===== src/rtl/approx_err_pkg.sv =====
// Shared types and helpers for the approximate-adder error monitor.
// Holds the run-state enum, default widths and the saturating-add helper.
package approx_err_pkg;

  typedef enum logic [1:0] {
    IDLE  = 2'd0,
    RUN   = 2'd1,
    DRAIN = 2'd2,
    DONE  = 2'd3
  } state_t;

  localparam int DEF_WIDTH       = 16;
  localparam int DEF_APPROX_BITS = 10;
  localparam int DEF_CNT_W       = 16;
  localparam int DEF_ACC_W       = 40;

  // Widest accumulator sat_add can serve; the squared-error sum at ACC_W=40 fits exactly.
  localparam int SAT_W = 64;

  function automatic logic [SAT_W-1:0] sat_add(input logic [SAT_W-1:0] a,
                                               input logic [SAT_W-1:0] b,
                                               input int               w);
    logic [SAT_W:0] sum;
    logic [SAT_W:0] lim;
    logic [SAT_W:0] one;
    one = {{SAT_W{1'b0}}, 1'b1};
    sum = {1'b0, a} + {1'b0, b};
    lim = (w >= SAT_W) ? {1'b0, {SAT_W{1'b1}}} : ((one << w) - one);
    return (sum > lim) ? lim[SAT_W-1:0] : sum[SAT_W-1:0];
  endfunction

endpackage


===== src/rtl/err_abs_diff.sv =====
// Stage-1 logic of the error monitor: exact sum of the operands and the
// magnitude of its difference from the approximate adder's output.
module err_abs_diff
  import approx_err_pkg::*;
#(
  parameter int WIDTH = DEF_WIDTH
) (
  input  logic [WIDTH-1:0] in1,
  input  logic [WIDTH-1:0] in2,
  input  logic [WIDTH:0]   approx_sum,
  output logic [WIDTH:0]   exact_sum,
  output logic [WIDTH:0]   abs_diff
);

  logic signed [WIDTH+1:0] diff;
  logic        [WIDTH+1:0] neg_diff;

  // The extra sign bit keeps exact - approx exact for every pair; |diff| fits in WIDTH+1 bits.
  always_comb begin
    exact_sum = {1'b0, in1} + {1'b0, in2};
    diff      = $signed({1'b0, exact_sum}) - $signed({1'b0, approx_sum});
    neg_diff  = -diff;
    abs_diff  = diff[WIDTH+1] ? neg_diff[WIDTH:0] : diff[WIDTH:0];
  end

endmodule


===== src/rtl/approx_add_err_monitor.sv =====
// Error monitor for approximate ripple-carry adders: accumulates |exact - approx| over a run.
// Define APPROX_ERR_MSE_EN to add the saturating squared-error sum and its sq_sum port.
module approx_add_err_monitor
  import approx_err_pkg::*;
#(
  parameter int WIDTH       = DEF_WIDTH,
  parameter int APPROX_BITS = DEF_APPROX_BITS,
  parameter int CNT_W       = DEF_CNT_W,
  parameter int ACC_W       = DEF_ACC_W
) (
  input  logic             clk,
  input  logic             rst,
  input  logic             start,
  input  logic [CNT_W-1:0] num_samples,
  input  logic             in_valid,
  output logic             in_ready,
  input  logic [WIDTH-1:0] IN1,
  input  logic [WIDTH-1:0] IN2,
  input  logic [WIDTH:0]   approx_sum,
  output logic             busy,
  output logic             done,
  output logic [ACC_W-1:0] err_sum,
  output logic [WIDTH:0]   err_max,
  output logic [CNT_W-1:0] err_cnt
`ifdef APPROX_ERR_MSE_EN
  ,
  output logic [ACC_W+23:0] sq_sum
`endif
);

  // APPROX_BITS only documents which adder variant is being characterised.
  if (APPROX_BITS > WIDTH) begin : g_approx_bits_exceed_width
  end

  state_t           state_q, state_d;
  logic [CNT_W-1:0] num_q;
  logic [CNT_W-1:0] acc_cnt;
  logic             s1_valid;
  logic [WIDTH:0]   s1_diff;
  logic [WIDTH:0]   exact_sum;
  logic [WIDTH:0]   abs_diff;
  logic [SAT_W-1:0] sum_sat;
  logic             take_start;
  logic             fire;

  err_abs_diff #(.WIDTH(WIDTH)) u_abs_diff (
    .in1        (IN1),
    .in2        (IN2),
    .approx_sum (approx_sum),
    .exact_sum  (exact_sum),
    .abs_diff   (abs_diff)
  );

  assign take_start = start && (state_q == IDLE || state_q == DONE);
  assign fire       = in_valid && in_ready;

  always_ff @(posedge clk) begin
    // NOTE: non-blocking assignment so every register samples pre-edge values.
    if (rst) state_q <= IDLE;
    else     state_q <= state_d;
  end

  always_comb begin
    // NOTE: default first so no branch leaves state_d unassigned and infers a latch.
    state_d = state_q;
    unique case (state_q)
      IDLE, DONE: if (start) state_d = (num_samples == '0) ? DONE : RUN;
      RUN:        if (acc_cnt == num_q) state_d = DRAIN;
      DRAIN:      if (!s1_valid) state_d = DONE;
      default:    state_d = IDLE;
    endcase
  end

  always_comb begin
    in_ready = (state_q == RUN) && (acc_cnt < num_q);
    busy     = (state_q == RUN) || (state_q == DRAIN);
    done     = (state_q == DONE);
  end

  always_comb sum_sat = sat_add(SAT_W'(err_sum), SAT_W'(s1_diff), ACC_W);

  always_ff @(posedge clk) begin
    if (rst || take_start) begin
      num_q    <= rst ? '0 : num_samples;
      acc_cnt  <= '0;
      s1_valid <= 1'b0;
      s1_diff  <= '0;
      err_sum  <= '0;
      err_max  <= '0;
      err_cnt  <= '0;
    end else begin
      s1_valid <= fire;
      if (fire) begin
        s1_diff <= abs_diff;
        acc_cnt <= acc_cnt + 1'b1;
      end
      if (s1_valid) begin
        err_sum <= sum_sat[ACC_W-1:0];
        if (s1_diff > err_max) err_max <= s1_diff;
        err_cnt <= err_cnt + {{(CNT_W-1){1'b0}}, (s1_diff != '0)};
      end
    end
  end

`ifdef APPROX_ERR_MSE_EN
  logic [2*WIDTH+1:0] sq_diff;
  logic [SAT_W-1:0]   sq_sat;

  always_comb begin
    sq_diff = s1_diff * s1_diff;
    sq_sat  = sat_add(SAT_W'(sq_sum), SAT_W'(sq_diff), ACC_W + 24);
  end

  always_ff @(posedge clk) begin
    if (rst || take_start) sq_sum <= '0;
    else if (s1_valid)     sq_sum <= sq_sat[ACC_W+23:0];
  end
`endif

endmodule


===== config.mk =====
export PLATFORM = ihp-sg13g2
export DESIGN_NAME = approx_add_err_monitor
export DESIGN_NICKNAME = d
export VERILOG_FILES = /design/src/rtl/approx_err_pkg.sv /design/src/rtl/err_abs_diff.sv /design/src/rtl/approx_add_err_monitor.sv
export SDC_FILE = /design/constraint.sdc
export NUM_CORES = 1
export LEC_CHECK = 0
export ABC_AREA = 1
export BUFFER_PORTS_ARGS = -buffer_cell sg13g2_buf_2
export CORE_ASPECT_RATIO = 0.5
export CORE_MARGIN = 20
export CORE_UTILIZATION = 61
export CTS_BUF_LIST = sg13g2_buf_8 sg13g2_buf_16
export CTS_CLUSTER_SIZE = 4
export DETAILED_ROUTE_END_ITERATION = 6
export GPL_TIMING_DRIVEN = 0
export PLACE_DENSITY = 0.86
export SYNTH_ARGS = -nofsm -noshare
export SYNTH_HDL_FRONTEND = slang
export SYNTH_SLANG_ARGS = --single-unit
export TNS_END_PERCENT = 20

===== constraint.sdc =====
create_clock -name clk -period 4.88 [get_ports clk]
set_input_delay 0.244 -clock clk [delete_from_list [all_inputs] [get_ports clk]]
set_output_delay 0.244 -clock clk [all_outputs]
set_load 0.02 [all_outputs]

==> metrics.md, run 1 <==
| Metric | Value |
|---|---|
| Flops & latches, synth | 125 |
| Class of the most critical setup path | flop to flop |
| Total number of vias | 8393 |
| Sequential power share | 0.418 |
| Cts bufs inserted | 49 |
| H-Tree Depth | 5 |
| Layout Utilization | 0.812 |
| WL Metal2 | about 19000 um |
| Unique cell type count in the Yosys netlist | 35 |
| Net switching component of the power | around 900 uW |
| Area contributors post-synth | sg13g2_dfrbpq_1, sg13g2_nand2_1, sg13g2_a21oi_1 |
| Design Area, Final | roughly 19000 um2 |
| Post-cts gate resize count | 0 |
| First-pass GRT wire length | 53300 um |
| Worst Path Arrival | approximately 3.3 ns |
| Aggregate global routing overflow | 0 |
| Hold buffer count at CTS | 0 |
| Post-layout net count | ~1500 |
| Total Neg Setup Slack | 0 ns |
| Share of the synthesized area in the top cell type | 0.403 |
| Area inside the core boundary | about 24000 um2 |
| Number of max-fanout violations in the final report | 1 |
| Relative slew slack | 0.865 |
| Layout filler cell count | between 900 and 1000 |
| Count of inserted tapcells | 0 |
| Routed WL per cell | roughly 23 um |
| Synthesized instance count | 1107 |
| Slew at the pin closest to its max-slew limit | around 0.34 ns |
| Y dimension of the die | 152 um |
| Post-synthesis cell type with the largest combined area | sg13g2_dfrbpq_1 |
| Worst slack after detailed placement | 1.73 ns |
| Switching Share | 0.246 |
| Most common library cells after synthesis | sg13g2_nand2_1, sg13g2_inv_1, sg13g2_dfrbpq_1 |
| Yosys warnings | 1 |
| Number of detailed-routing iterations run before antenna repair | 4 |
| Final Skew | ~0.0076 ns |
| Number of antenna violations at the first check in global routing | 0 |
| Initial standard-cell utilization of the core | 0.645 |
| Highest achievable clock rate | ~0.32 GHz |
| Maximum net fanout on the critical path | 8 |
| Placed inst area | 17600 um2 |
| Type of the most critical hold path | input port to flop |
| Vias in the first global route | around 8100 |
| PD cells | between 150 and 200 nW/um2 |
| Violated checks | max-fanout violations |
| Setup repair after global routing missed its margin | false |
| Primary flip-flop cell chosen by synthesis mapping | sg13g2_dfrbpq_1 |
| Crit start category | flop |
| Result of the run | finished, violations left |
| Maximum Capacitance Violations | 0 |
| Post-synthesis area per instance | around 14 um2 |
| Total Metal3 wirelength after detailed routing | roughly 13000 um |
| P_leak | 0.420 uW |
| Maximum ir drop on the vdd rail | about 3.3 mV |
| Clock net sink count | approximately 130 |
| Final hold vios | 0 |
| GPL Wtd Cong | 0.520 |
| Most numerous cell in the Yosys netlist | sg13g2_nand2_1 |
| Number of remaining DRC errors | 0 |
| Number of setup buffers added after CTS | 0 |
| Width of the die | 263 um |
| Vias per std cell | 5.76 |
| Required @ worst endpoint | about 5 ns |
| Total routing usage reported by global routing | 0.111 |
| Routed length on Metal4 | 2080 um |
| Largest net degree at the start of global routing | 17 |
| Worst-path clk slew | about 0.020 ns |
| Share of power burned in combinational logic | 0.203 |
| Number of diodes added for antenna fixing | 0 |
| Cell at the root of the clock tree | sg13g2_buf_8 |
| DRT iter0 DRCs | 520 |
| Tmin final | a little over 3 ns |
| Worst-case clock buffer depth | 3 |
| Total number of placement rows | 28 |
| IO Port Bufs | between 100 and 150 |
| Critical path's slowest cell | sg13g2_nand4_1 |
| Die footprint | about 40000 um2 |
| Antenna viol nets, final | 0 |
| Top Layer Used | Metal5 |
| Slowest cell delay on critical path | between 0.2 and 0.25 ns |
| Final setup violation count | 0 |
| Layout cell share with drive strength beyond 1 | 0.197 |
| TritonCTS clock tree | built |
| Clock network fraction of total power | 0.379 |
| Syn Std Cell Area | 15200 um2 |
| Part of the Yosys area used for sequential elements | 0.403 |
| Final critical-path share of the clock period | 0.633 |
| Max Slew Vio Count | 0 |
| Sort of element at the end of the critical path | flop |
| HPWL after DPL | ~27000 um |
| Area added between synthesis and finish | 25.9% |
| Post-layout worst setup margin | 1.79 ns |
| WL final | 34200 um |
| Insertion delay of the later-clocked pin in the worst-skew pair | approximately 0.37 ns |
| Cell repeated most along the worst path | sg13g2_nand2_2 |
| Number of ports placed on the die boundary | 145 |
| Internal power summed over all cells | around 2700 uW |
-- cells by family (layout without fill, tap and decap cells) --
logic type,after synthesis,in the layout,synth area share
and+or+nand+nor,482,482,0.272
AOI/OAI and AO/OA,225,225,0.143
other,1,125,0.000478
DFF,125,125,0.403
xor gates and xnor gates,98,98,0.0936
buffers and inverters,176,401,0.0882
-- layout by cell type, fill, tap and decap left out, types with 18 or more instances in the layout --
master,Yosys,final
sg13g2_buf_8,11,44
sg13g2_xnor2_1,56,56
sg13g2_inv_1,126,129
sg13g2_nand2b_1,40,40
sg13g2_buf_1,26,55
sg13g2_buf_16,2,18
sg13g2_a21oi_1,103,103
sg13g2_a21oi_2,22,22
sg13g2_nand3_1,57,57
sg13g2_tiehi,1,125
sg13g2_buf_2,6,150
sg13g2_o21ai_1,93,93
sg13g2_nor2_1,97,97
sg13g2_dfrbpq_1,125,125
sg13g2_nor3_1,33,33
sg13g2_nand2_1,152,152
sg13g2_xor2_1,42,42
sg13g2_nor2b_1,19,19
sg13g2_nand2_2,25,25
-- state kept, by name (all words and copies together) (netlist names) --
name and flops:
state_q 2, s1_diff 17, err_cnt 16, s1_valid 1, num_q 16, acc_cnt 16
err_max 17, err_sum 40
-- layer usage --
| layer | track usage | vias up |
|---|---|---|
| Metal1 | - | 4267 |
| Metal2 | 0.300 | 3772 |
| Metal3 | 0.157 | 347 |
| Metal4 | 0.00507 | 7 |
| Metal5 | 0 | - |
-- worst paths after layout --
path | startpoint | to | slack [ns] | cells after the start
setup / recovery | s1_diff[1] | err_sum[27] | 1.79 | 29
setup reg to reg | s1_diff[1] | err_sum[27] | 1.79 | 29
hold / removal | rst | state_q[0] | 0.03 | 2
hold reg to reg | err_cnt[15] | err_cnt[15] | 0.31 | 1
-- power by group through the flow --
stage	Clock [uW]	Sequential [uW]	Combinational, uW
4_1_cts	1380	1520	731
2_1_floorplan	0	1540	509
3_5_place_dp	0	1530	717
5_1_grt	1430	1530	812
3_3_place_gp	0	1530	672
6_report	1380	1520	741
-- per-stage QoR --
stage | hold WS [ns] | cells | total power, uW
final | 0.0311 | 1456 | 3640
after floorplan | 0.285 | 1231 | 2040
after global routing | 0.0238 | 1456 | 3770
after detailed placement | 0.279 | 1404 | 2250
after CTS | 0.0271 | 1456 | 3630
after global placement | 0.276 | 1375 | 2200
-- worst max-delay path: cells and delay by family, from the launching register on --
family | cells | cell delay [ns]
AOI/OAI and AO/OA | 3 | 0.30
xor gates and xnor gates | 1 | 0.13
buffers and inverters | 5 | 0.56
DFF | 1 | 0.21
and+or+nand+nor | 20 | 1.78
-- area by class of cell --
| type | instances | area, um2 | area share |
|---|---|---|---|
| Inverter | 128 | 704 | 0.0368 |
| Timing Repair Buffer | 173 | 1520 | 0.0793 |
| Clock inverter | 3 | 16.3 | 0.000853 |
| Buffer | 48 | 637 | 0.0333 |
| Multi-Input combinational cell | 805 | 7730 | 0.404 |
| Tie cell | 125 | 907 | 0.0474 |
| Sequential cell | 125 | 6120 | 0.320 |
| Clock buffer | 49 | 1500 | 0.0786 |
No activity file was read; power rests on OpenSTA's default activity.
==> run 2, diff against run 1 <==
- ABC_AREA: 1 -> 0
- CORE_UTILIZATION: 61 -> 54
- PLACE_DENSITY: 0.86 -> 0.79
- clock period: 4.88 -> 2.6 ns (I/O delays scaled with it)
==> run 2 against run 1 <==
Net effect: the run still ends with max-fanout violations unresolved; wire length is 15% higher; first-iteration DRC count is 19% higher; hold slack better by 0.017 ns; count of clock-buffer cells in the layout stayed put; critical path type unchanged; highest routed layer unchanged.
==> metrics.md, run 2 <==
| Metric | Value |
|---|---|
| Result of the run | finished, violations left |
| P_leak | between 0.6 and 0.7 uW |
| Commonest cells after routing, fill and taps aside | sg13g2_buf_2, sg13g2_nand2_1, sg13g2_tiehi |
| Die footprint | between 40000 and 50000 um2 |
| Area added between synthesis and finish | 27.4% |
| Tmin final | between 2 and 3 ns |
| Width of the die | 290 um |
| Relative slew slack | 0.852 |
| Flops & latches, synth | roughly 130 |
| Antenna viol nets, final | 0 |
| Part of the Yosys area used for sequential elements | 0.363 |
| Routed WL per cell | 24.5 um |
| PD cells | around 300 nW/um2 |
| FF-to-FF End | err_sum[6] |
| Syn Std Cell Area | roughly 17000 um2 |
| Largest net degree at the start of global routing | 17 |
| Number of max-fanout violations in the final report | 1 |
| Slack of the worst reg-to-reg path | 0.05 ns |
| Launching element of the worst setup path | s1_diff[0] |
| Maximum net fanout on the critical path | 8 |
| Max FFs per register | 40 |
| Post-synthesis area per instance | 14.0 um2 |
| Type of the most critical hold path | input port to flop |
| Endpoint of the worst setup timing path | err_sum[6] |
| Required @ worst endpoint | 2.83 ns |
| Layout filler cell count | between 1000 and 1500 |
| Class of the most critical setup path | flop to flop |
| GPL Wtd Cong | 0.529 |
| Insertion delay of the later-clocked pin in the worst-skew pair | between 0.3 and 0.4 ns |
| Violated checks | max-fanout violations |
| Maximum ir drop on the vdd rail | 12.5 mV |
| Vias in the first global route | between 9000 and 10000 |
| First-pass GRT wire length | approximately 60000 um |
| Initial standard-cell utilization of the core | 0.559 |
| Final hold vios | 0 |
| Maximum Capacitance Violations | 0 |
| Unique cell type count in the Yosys netlist | 38 |
| Layout cell share with drive strength beyond 1 | 0.159 |
| Max Slew Vio Count | 0 |
| Share of the synthesized area in the top cell type | 0.363 |
| Highest achievable clock rate | just under 0.4 GHz |
| Worst Path Arrival | approximately 2.8 ns |
| Post-layout net count | between 1500 and 2000 |
| Most numerous cell in the Yosys netlist | sg13g2_nand2_1 |
| Area contributors post-synth | sg13g2_dfrbpq_1, sg13g2_xnor2_1, sg13g2_nand2_1 |
| Total number of placement rows | 32 |
| Clock net sink count | about 130 |
| Number of antenna violations at the first check in global routing | 0 |
| Count of inserted tapcells | 0 |
| Final critical-path share of the clock period | 0.982 |
| Cell at the root of the clock tree | sg13g2_buf_8 |
| Most common cell after layout, fill and taps aside | sg13g2_buf_2 |
| Aggregate global routing overflow | 0 |
| Most common library cells after synthesis | sg13g2_nand2_1, sg13g2_dfrbpq_1, sg13g2_nor2_1 |
| HPWL after DPL | roughly 30000 um |
| Post-synthesis cell type with the largest combined area | sg13g2_dfrbpq_1 |
| Area inside the core boundary | roughly 30000 um2 |
| Y dimension of the die | 165 um |
| Register ranked first by flip-flop count | err_sum |
| Total routing usage reported by global routing | 0.106 |
| DRT iter0 DRCs | a little over 600 |
| Number of remaining DRC errors | 0 |
| Logic depth of the worst register-to-register path | 20 |
| WL final | between 30000 and 40000 um |
| Worst-path clk slew | roughly 0.02 ns |
| Total Power | roughly 6400 uW |
| Number of ports placed on the die boundary | approximately 150 |
| Slew at the pin closest to its max-slew limit | roughly 0.37 ns |
| Source of the worst register-to-register timing path | s1_diff[0] |
| Vias per std cell | ~6.0 |
| TritonCTS clock tree | built |
| Cts bufs inserted | between 40 and 50 |
| Primary flip-flop cell chosen by synthesis mapping | sg13g2_dfrbpq_1 |
| IO Port Bufs | 140 |
| Final setup violation count | 0 |
| Yosys warnings | 1 |
| Setup repair after global routing missed its margin | true |
| Sort of element at the end of the critical path | flop |
| Number of detailed-routing iterations run before antenna repair | 5 |
| H-Tree Depth | 5 |
| Total number of vias | about 9500 |
| Crit start category | flop |
| Total Neg Setup Slack | 0 ns |
| Worst-case clock buffer depth | 3 |
| Final Skew | about 0.015 ns |
| Number of diodes added for antenna fixing | 0 |
| Registers with the highest flip-flop counts | err_sum x40, err_max x17, s1_diff x17 |
| Synthesized instance count | around 1200 |
==> run 2: changes by cell type in the layout (fill, tap and decap cells not counted), sizes merged, moves of 32 or more <==
cell    delta
inv       -66
buf       +61
and2      +56
nand2     -44
xnor2     +40
a221oi    +37
a21oi     -32
==> run 2: cell type report <==
class                           instances  area [um2]  share of cell area
Tie cell                              125         907              0.0422
Sequential cell                       125        6130               0.285
Clock buffer                           49        1500              0.0700
Buffer                                 79         811              0.0377
Inverter                               62         337              0.0157
Multi-Input combinational cell        934        9690               0.450
Timing Repair Buffer                  222        2110              0.0981
Clock inverter                          3        16.3            0.000759
==> run 2: where the power goes <==
group          internal, uW  switching, uW
Combinational           456            641
Sequential             2670           22.5
Clock                  1820            759
==> run 2: worst min path at each step <==
stage,start,end,slack [ns],cells past startpoint
floorplan,num_samples[0],num_q[0],0.24,2
global placement,err_sum[26],err_sum[26],0.29,2
detailed placement,err_sum[30],err_sum[30],0.30,2
CTS,start,state_q[1],0.03,4
global route,start,state_q[1],0.06,4
finish,start,state_q[1],0.05,4
==> run 2: per-stage QoR <==
| step | utilization | std cells | hold slack, ns | worst slack, ns | area (um2) |
|---|---|---|---|---|---|
| floorplan | - | 1327 | 0.236 | 0.392 | 17800 |
| global placement | 0.631 | 1467 | 0.294 | -0.00353 | 19000 |
| detailed placement | 0.641 | 1509 | 0.301 | -0.558 | 19300 |
| CTS | 0.704 | 1587 | 0.0320 | 0.00127 | 21300 |
| global route | 0.712 | 1599 | 0.0603 | -0.0889 | 21500 |
| finish | 0.712 | 1599 | 0.0485 | 0.0466 | 21500 |
==> run 2: layer usage <==
metal	track usage	vias to the layer above	wire [um]
Metal3	0.160	373	16400
Metal5	0	-	76
Metal2	0.275	4306	20800
Metal4	0.00338	7	1980
Metal1	-	4861	-
==> run 2: cells by family after synthesis <==
group	Yosys count	share of synthesized area
XOR/XNOR	140	0.120
flip-flops	125	0.363
other	1	0.000430
multiplexers	24	0.0258
AND/OR/NAND/NOR	515	0.268
AO/OA/AOI/OAI	255	0.156
buffers and inverters	143	0.0665
==> run 2: timing repair <==
item	CTS	global route
endpoints found under the hold margin	18	0
pin swaps	5	20
hold buffers	17	0
setup buffers	9	15
setup endpoints to repair	49	46
gates resized for setup	13	27
==> run 2: worst max-delay path, cell delays in order (launching register included) <==
cell and delay, ns:
sg13g2_dfrbpq_2 0.18, sg13g2_buf_8 0.08, sg13g2_a22oi_1 0.09, sg13g2_nor3_2 0.14, sg13g2_nor3_2 0.07, sg13g2_o21ai_1 0.11, sg13g2_buf_2 0.11, sg13g2_a221oi_1 0.09
sg13g2_o21ai_1 0.13, sg13g2_o21ai_1 0.11, sg13g2_a21oi_2 0.09, sg13g2_a22oi_1 0.11, sg13g2_o21ai_1 0.16, sg13g2_buf_2 0.13, sg13g2_buf_4 0.11, sg13g2_and4_1 0.16
sg13g2_buf_8 0.10, sg13g2_buf_4 0.10, sg13g2_buf_4 0.12, sg13g2_o21ai_1 0.07, sg13g2_a221oi_1 0.16
==> run 3, diff against run 2 <==
- CORE_UTILIZATION: 54 -> 59
- PLACE_DENSITY: 0.79 -> 0.83
- clock period: 2.6 -> 2.4 ns (I/O delays scaled with it)
==> run 3 against run 2 <==
Net effect: the flow finishes with violations (max-fanout violations, negative setup slack); first-iteration DRC count grew 31%; sequential power grew 8.5%; register-to-register slack lost 0.17 ns; non-clock buffer count rose by 23; sequential cell count is the same; power up 9.8%; sequential share of layout area shrank 0.54 points.
==> metrics.md, run 3 (synthesis gave the netlist of run 2 again) <==
| Metric | Value |
|---|---|
| Result of the run | finished, violations left |
| Violated checks | max-fanout violations, negative setup slack |
| Worst Path Arrival | about 2.7 ns |
| Final Skew | ~0.015 ns |
| IO Port Bufs | between 100 and 150 |
| Cell at the root of the clock tree | sg13g2_buf_8 |
| Hold Startpoint | start |
| Max FFs per register | 40 |
| Clock net sink count | between 100 and 150 |
| Placed inst area | 19300 um2 |
| Crit start category | flop |
| Highest achievable clock rate | about 0.4 GHz |
| Worst-path clk slew | about 0.02 ns |
| Final setup violation count | 23 |
| Type of the most critical hold path | input port to flop |
| Total number of vias | approximately 10000 |
| Number of max-fanout violations in the final report | 1 |
| Total Neg Setup Slack | -1.31 ns |
| Most common cell after layout, fill and taps aside | sg13g2_buf_2 |
| First-pass GRT wire length | between 60000 and 70000 um |
| Register ranked first by flip-flop count | err_sum |
| Total routing usage reported by global routing | 0.126 |
| Relative slew slack | 0.857 |
| Source of the worst register-to-register timing path | s1_diff[2] |
| FF+latch area | about 6000 um2 |
| Area added between synthesis and finish | 30.0% |
| Final critical-path share of the clock period | 1.05 |
| Total Metal3 wirelength after detailed routing | 17300 um |
| Total number of placement rows | 30 |
| Layout cell share with drive strength beyond 1 | 0.174 |
| Number of remaining DRC errors | 0 |
| Maximum net fanout on the critical path | 8 |
| WL final | around 44000 um |
| P_leak | 0.497 uW |
| Vias per std cell | between 6 and 7 |
| Initial standard-cell utilization of the core | 0.624 |
| Antenna viol nets, final | 0 |
| Number of antenna violations at the first check in global routing | 0 |
| Tmin final | between 2 and 3 ns |
| TritonCTS clock tree | built |
| Insertion delay of the later-clocked pin in the worst-skew pair | 0.37 ns |
| Width of the die | between 200 and 300 um |
| Class of the most critical setup path | flop to flop |
| HPWL after DPL | 30600 um |
| Number of diodes added for antenna fixing | 0 |
| Maximum Capacitance Violations | 0 |
| Sort of element at the end of the critical path | flop |
| Routed length on Metal4 | slightly below 4000 um |
| Number of detailed-routing iterations run before antenna repair | 4 |
| Hold Path Cell Cnt | 4 |
| Post-layout worst setup margin | -0.121 ns |
| Layout filler cell count | between 1000 and 1500 |
| Post-layout net count | around 1700 |
| Final hold vios | 0 |
| FF-to-FF End | err_sum[12] |
| Cts bufs inserted | about 50 |
| GPL Wtd Cong | 0.517 |
| DRT iter0 DRCs | roughly 800 |
| H-Tree Depth | 5 |
| Max Slew Vio Count | 0 |
| Logic depth of the worst register-to-register path | 19 |
| Number of ports placed on the die boundary | ~150 |
| Slack of the worst reg-to-reg path | -0.12 ns |
| Registers with the highest flip-flop counts | err_sum x40, err_max x17, s1_diff x17 |
| Multi-input gate area in the final layout | roughly 9700 um2 |
| Largest net degree at the start of global routing | 17 |
| Slew at the pin closest to its max-slew limit | ~0.36 ns |
| Worst-case clock buffer depth | 3 |
| WL Metal2 | 23100 um |
| PD cells | ~320 nW/um2 |
| Maximum ir drop on the vdd rail | a little under 5 mV |
| Commonest cells after routing, fill and taps aside | sg13g2_buf_2, sg13g2_nand2_1, sg13g2_tiehi |
| Hold Crit Endpoint | state_q[1] |
| Count of inserted tapcells | 0 |
| Required @ worst endpoint | ~2.6 ns |
| Die footprint | between 40000 and 50000 um2 |
| Area inside the core boundary | between 20000 and 30000 um2 |
| Setup repair after global routing missed its margin | true |
| Design Area, Final | 21900 um2 |
| Aggregate global routing overflow | 0 |
| Routed WL per cell | 27.4 um |
| Y dimension of the die | approximately 160 um |
| Vias in the first global route | between 9000 and 10000 |
[run 3: how the worst max path moves through the flow]
stage	slack, ns	cells after the start	start	endpoint
finish	-0.12	19	s1_diff[2]	err_sum[12]
global route	-0.21	18	err_sum[1]	err_sum[12]
CTS	-0.05	21	s1_diff[1]	err_sum[12]
detailed placement	-0.75	22	s1_diff[2]	err_sum[12]
global placement	-0.19	16	IN1[7]	s1_diff[7]
floorplan	0.20	16	IN2[1]	s1_diff[15]
[run 3: timing repair]
action                                 in CTS  in global routing
hold buffers                               17                  0
setup buffers                              29                 28
gates cloned                                0                  0
pin swaps                                  26                 39
setup endpoints to repair                  65                 78
gates resized for setup                    44                 43
endpoints found under the hold margin      18                  0
[run 3: where the power goes]
| part | internal, uW | switching (uW) |
|---|---|---|
| clock network | 1980 | 852 |
| logic | 512 | 732 |
| registers | 2900 | 30.5 |
| total | 5380 | 1610 |
[run 3: cell type report]
class	instances	area share
Multi-Input combinational cell	934	0.444
Sequential cell	125	0.280
Clock inverter	3	0.000745
Timing Repair Buffer	251	0.114
Tie cell	125	0.0414
Buffer	73	0.0360
Inverter	62	0.0155
Clock buffer	49	0.0686
[run 3: worst max-delay path, stage by stage, from the launching register on]
cell and delay, ns:
sg13g2_dfrbpq_2 0.20, sg13g2_buf_8 0.09, sg13g2_nor2_1 0.04, sg13g2_nor3_2 0.15, sg13g2_o21ai_1 0.11, sg13g2_o21ai_1 0.06
sg13g2_buf_2 0.11, sg13g2_a221oi_1 0.09, sg13g2_o21ai_1 0.12, sg13g2_o21ai_1 0.11, sg13g2_a21oi_2 0.12, sg13g2_a22oi_1 0.11
sg13g2_o21ai_1 0.19, sg13g2_buf_2 0.16, sg13g2_nand4_1 0.16, sg13g2_buf_4 0.13, sg13g2_and2_2 0.11, sg13g2_buf_8 0.08
sg13g2_buf_16 0.08, sg13g2_a221oi_1 0.15
[run 3: metrics by stage]
step | instances | util | hold slack [ns] | total power [uW] | worst slack, ns
final | 1622 | 0.811 | 0.0226 | 7000 | -0.121
after global routing | 1622 | 0.811 | 0.0386 | 7210 | -0.215
after CTS | 1604 | 0.799 | 0.00629 | 6900 | -0.0458
after detailed placement | 1509 | 0.715 | 0.303 | 4070 | -0.749
after global placement | 1467 | 0.704 | 0.292 | 3990 | -0.189
after floorplan | 1327 | - | 0.226 | 3750 | 0.202
[run 3: layer usage]
metal	track usage	share of wire
Metal5	0	0.0016
Metal4	0.00932	0.088
Metal3	0.179	0.39
Metal2	0.331	0.52
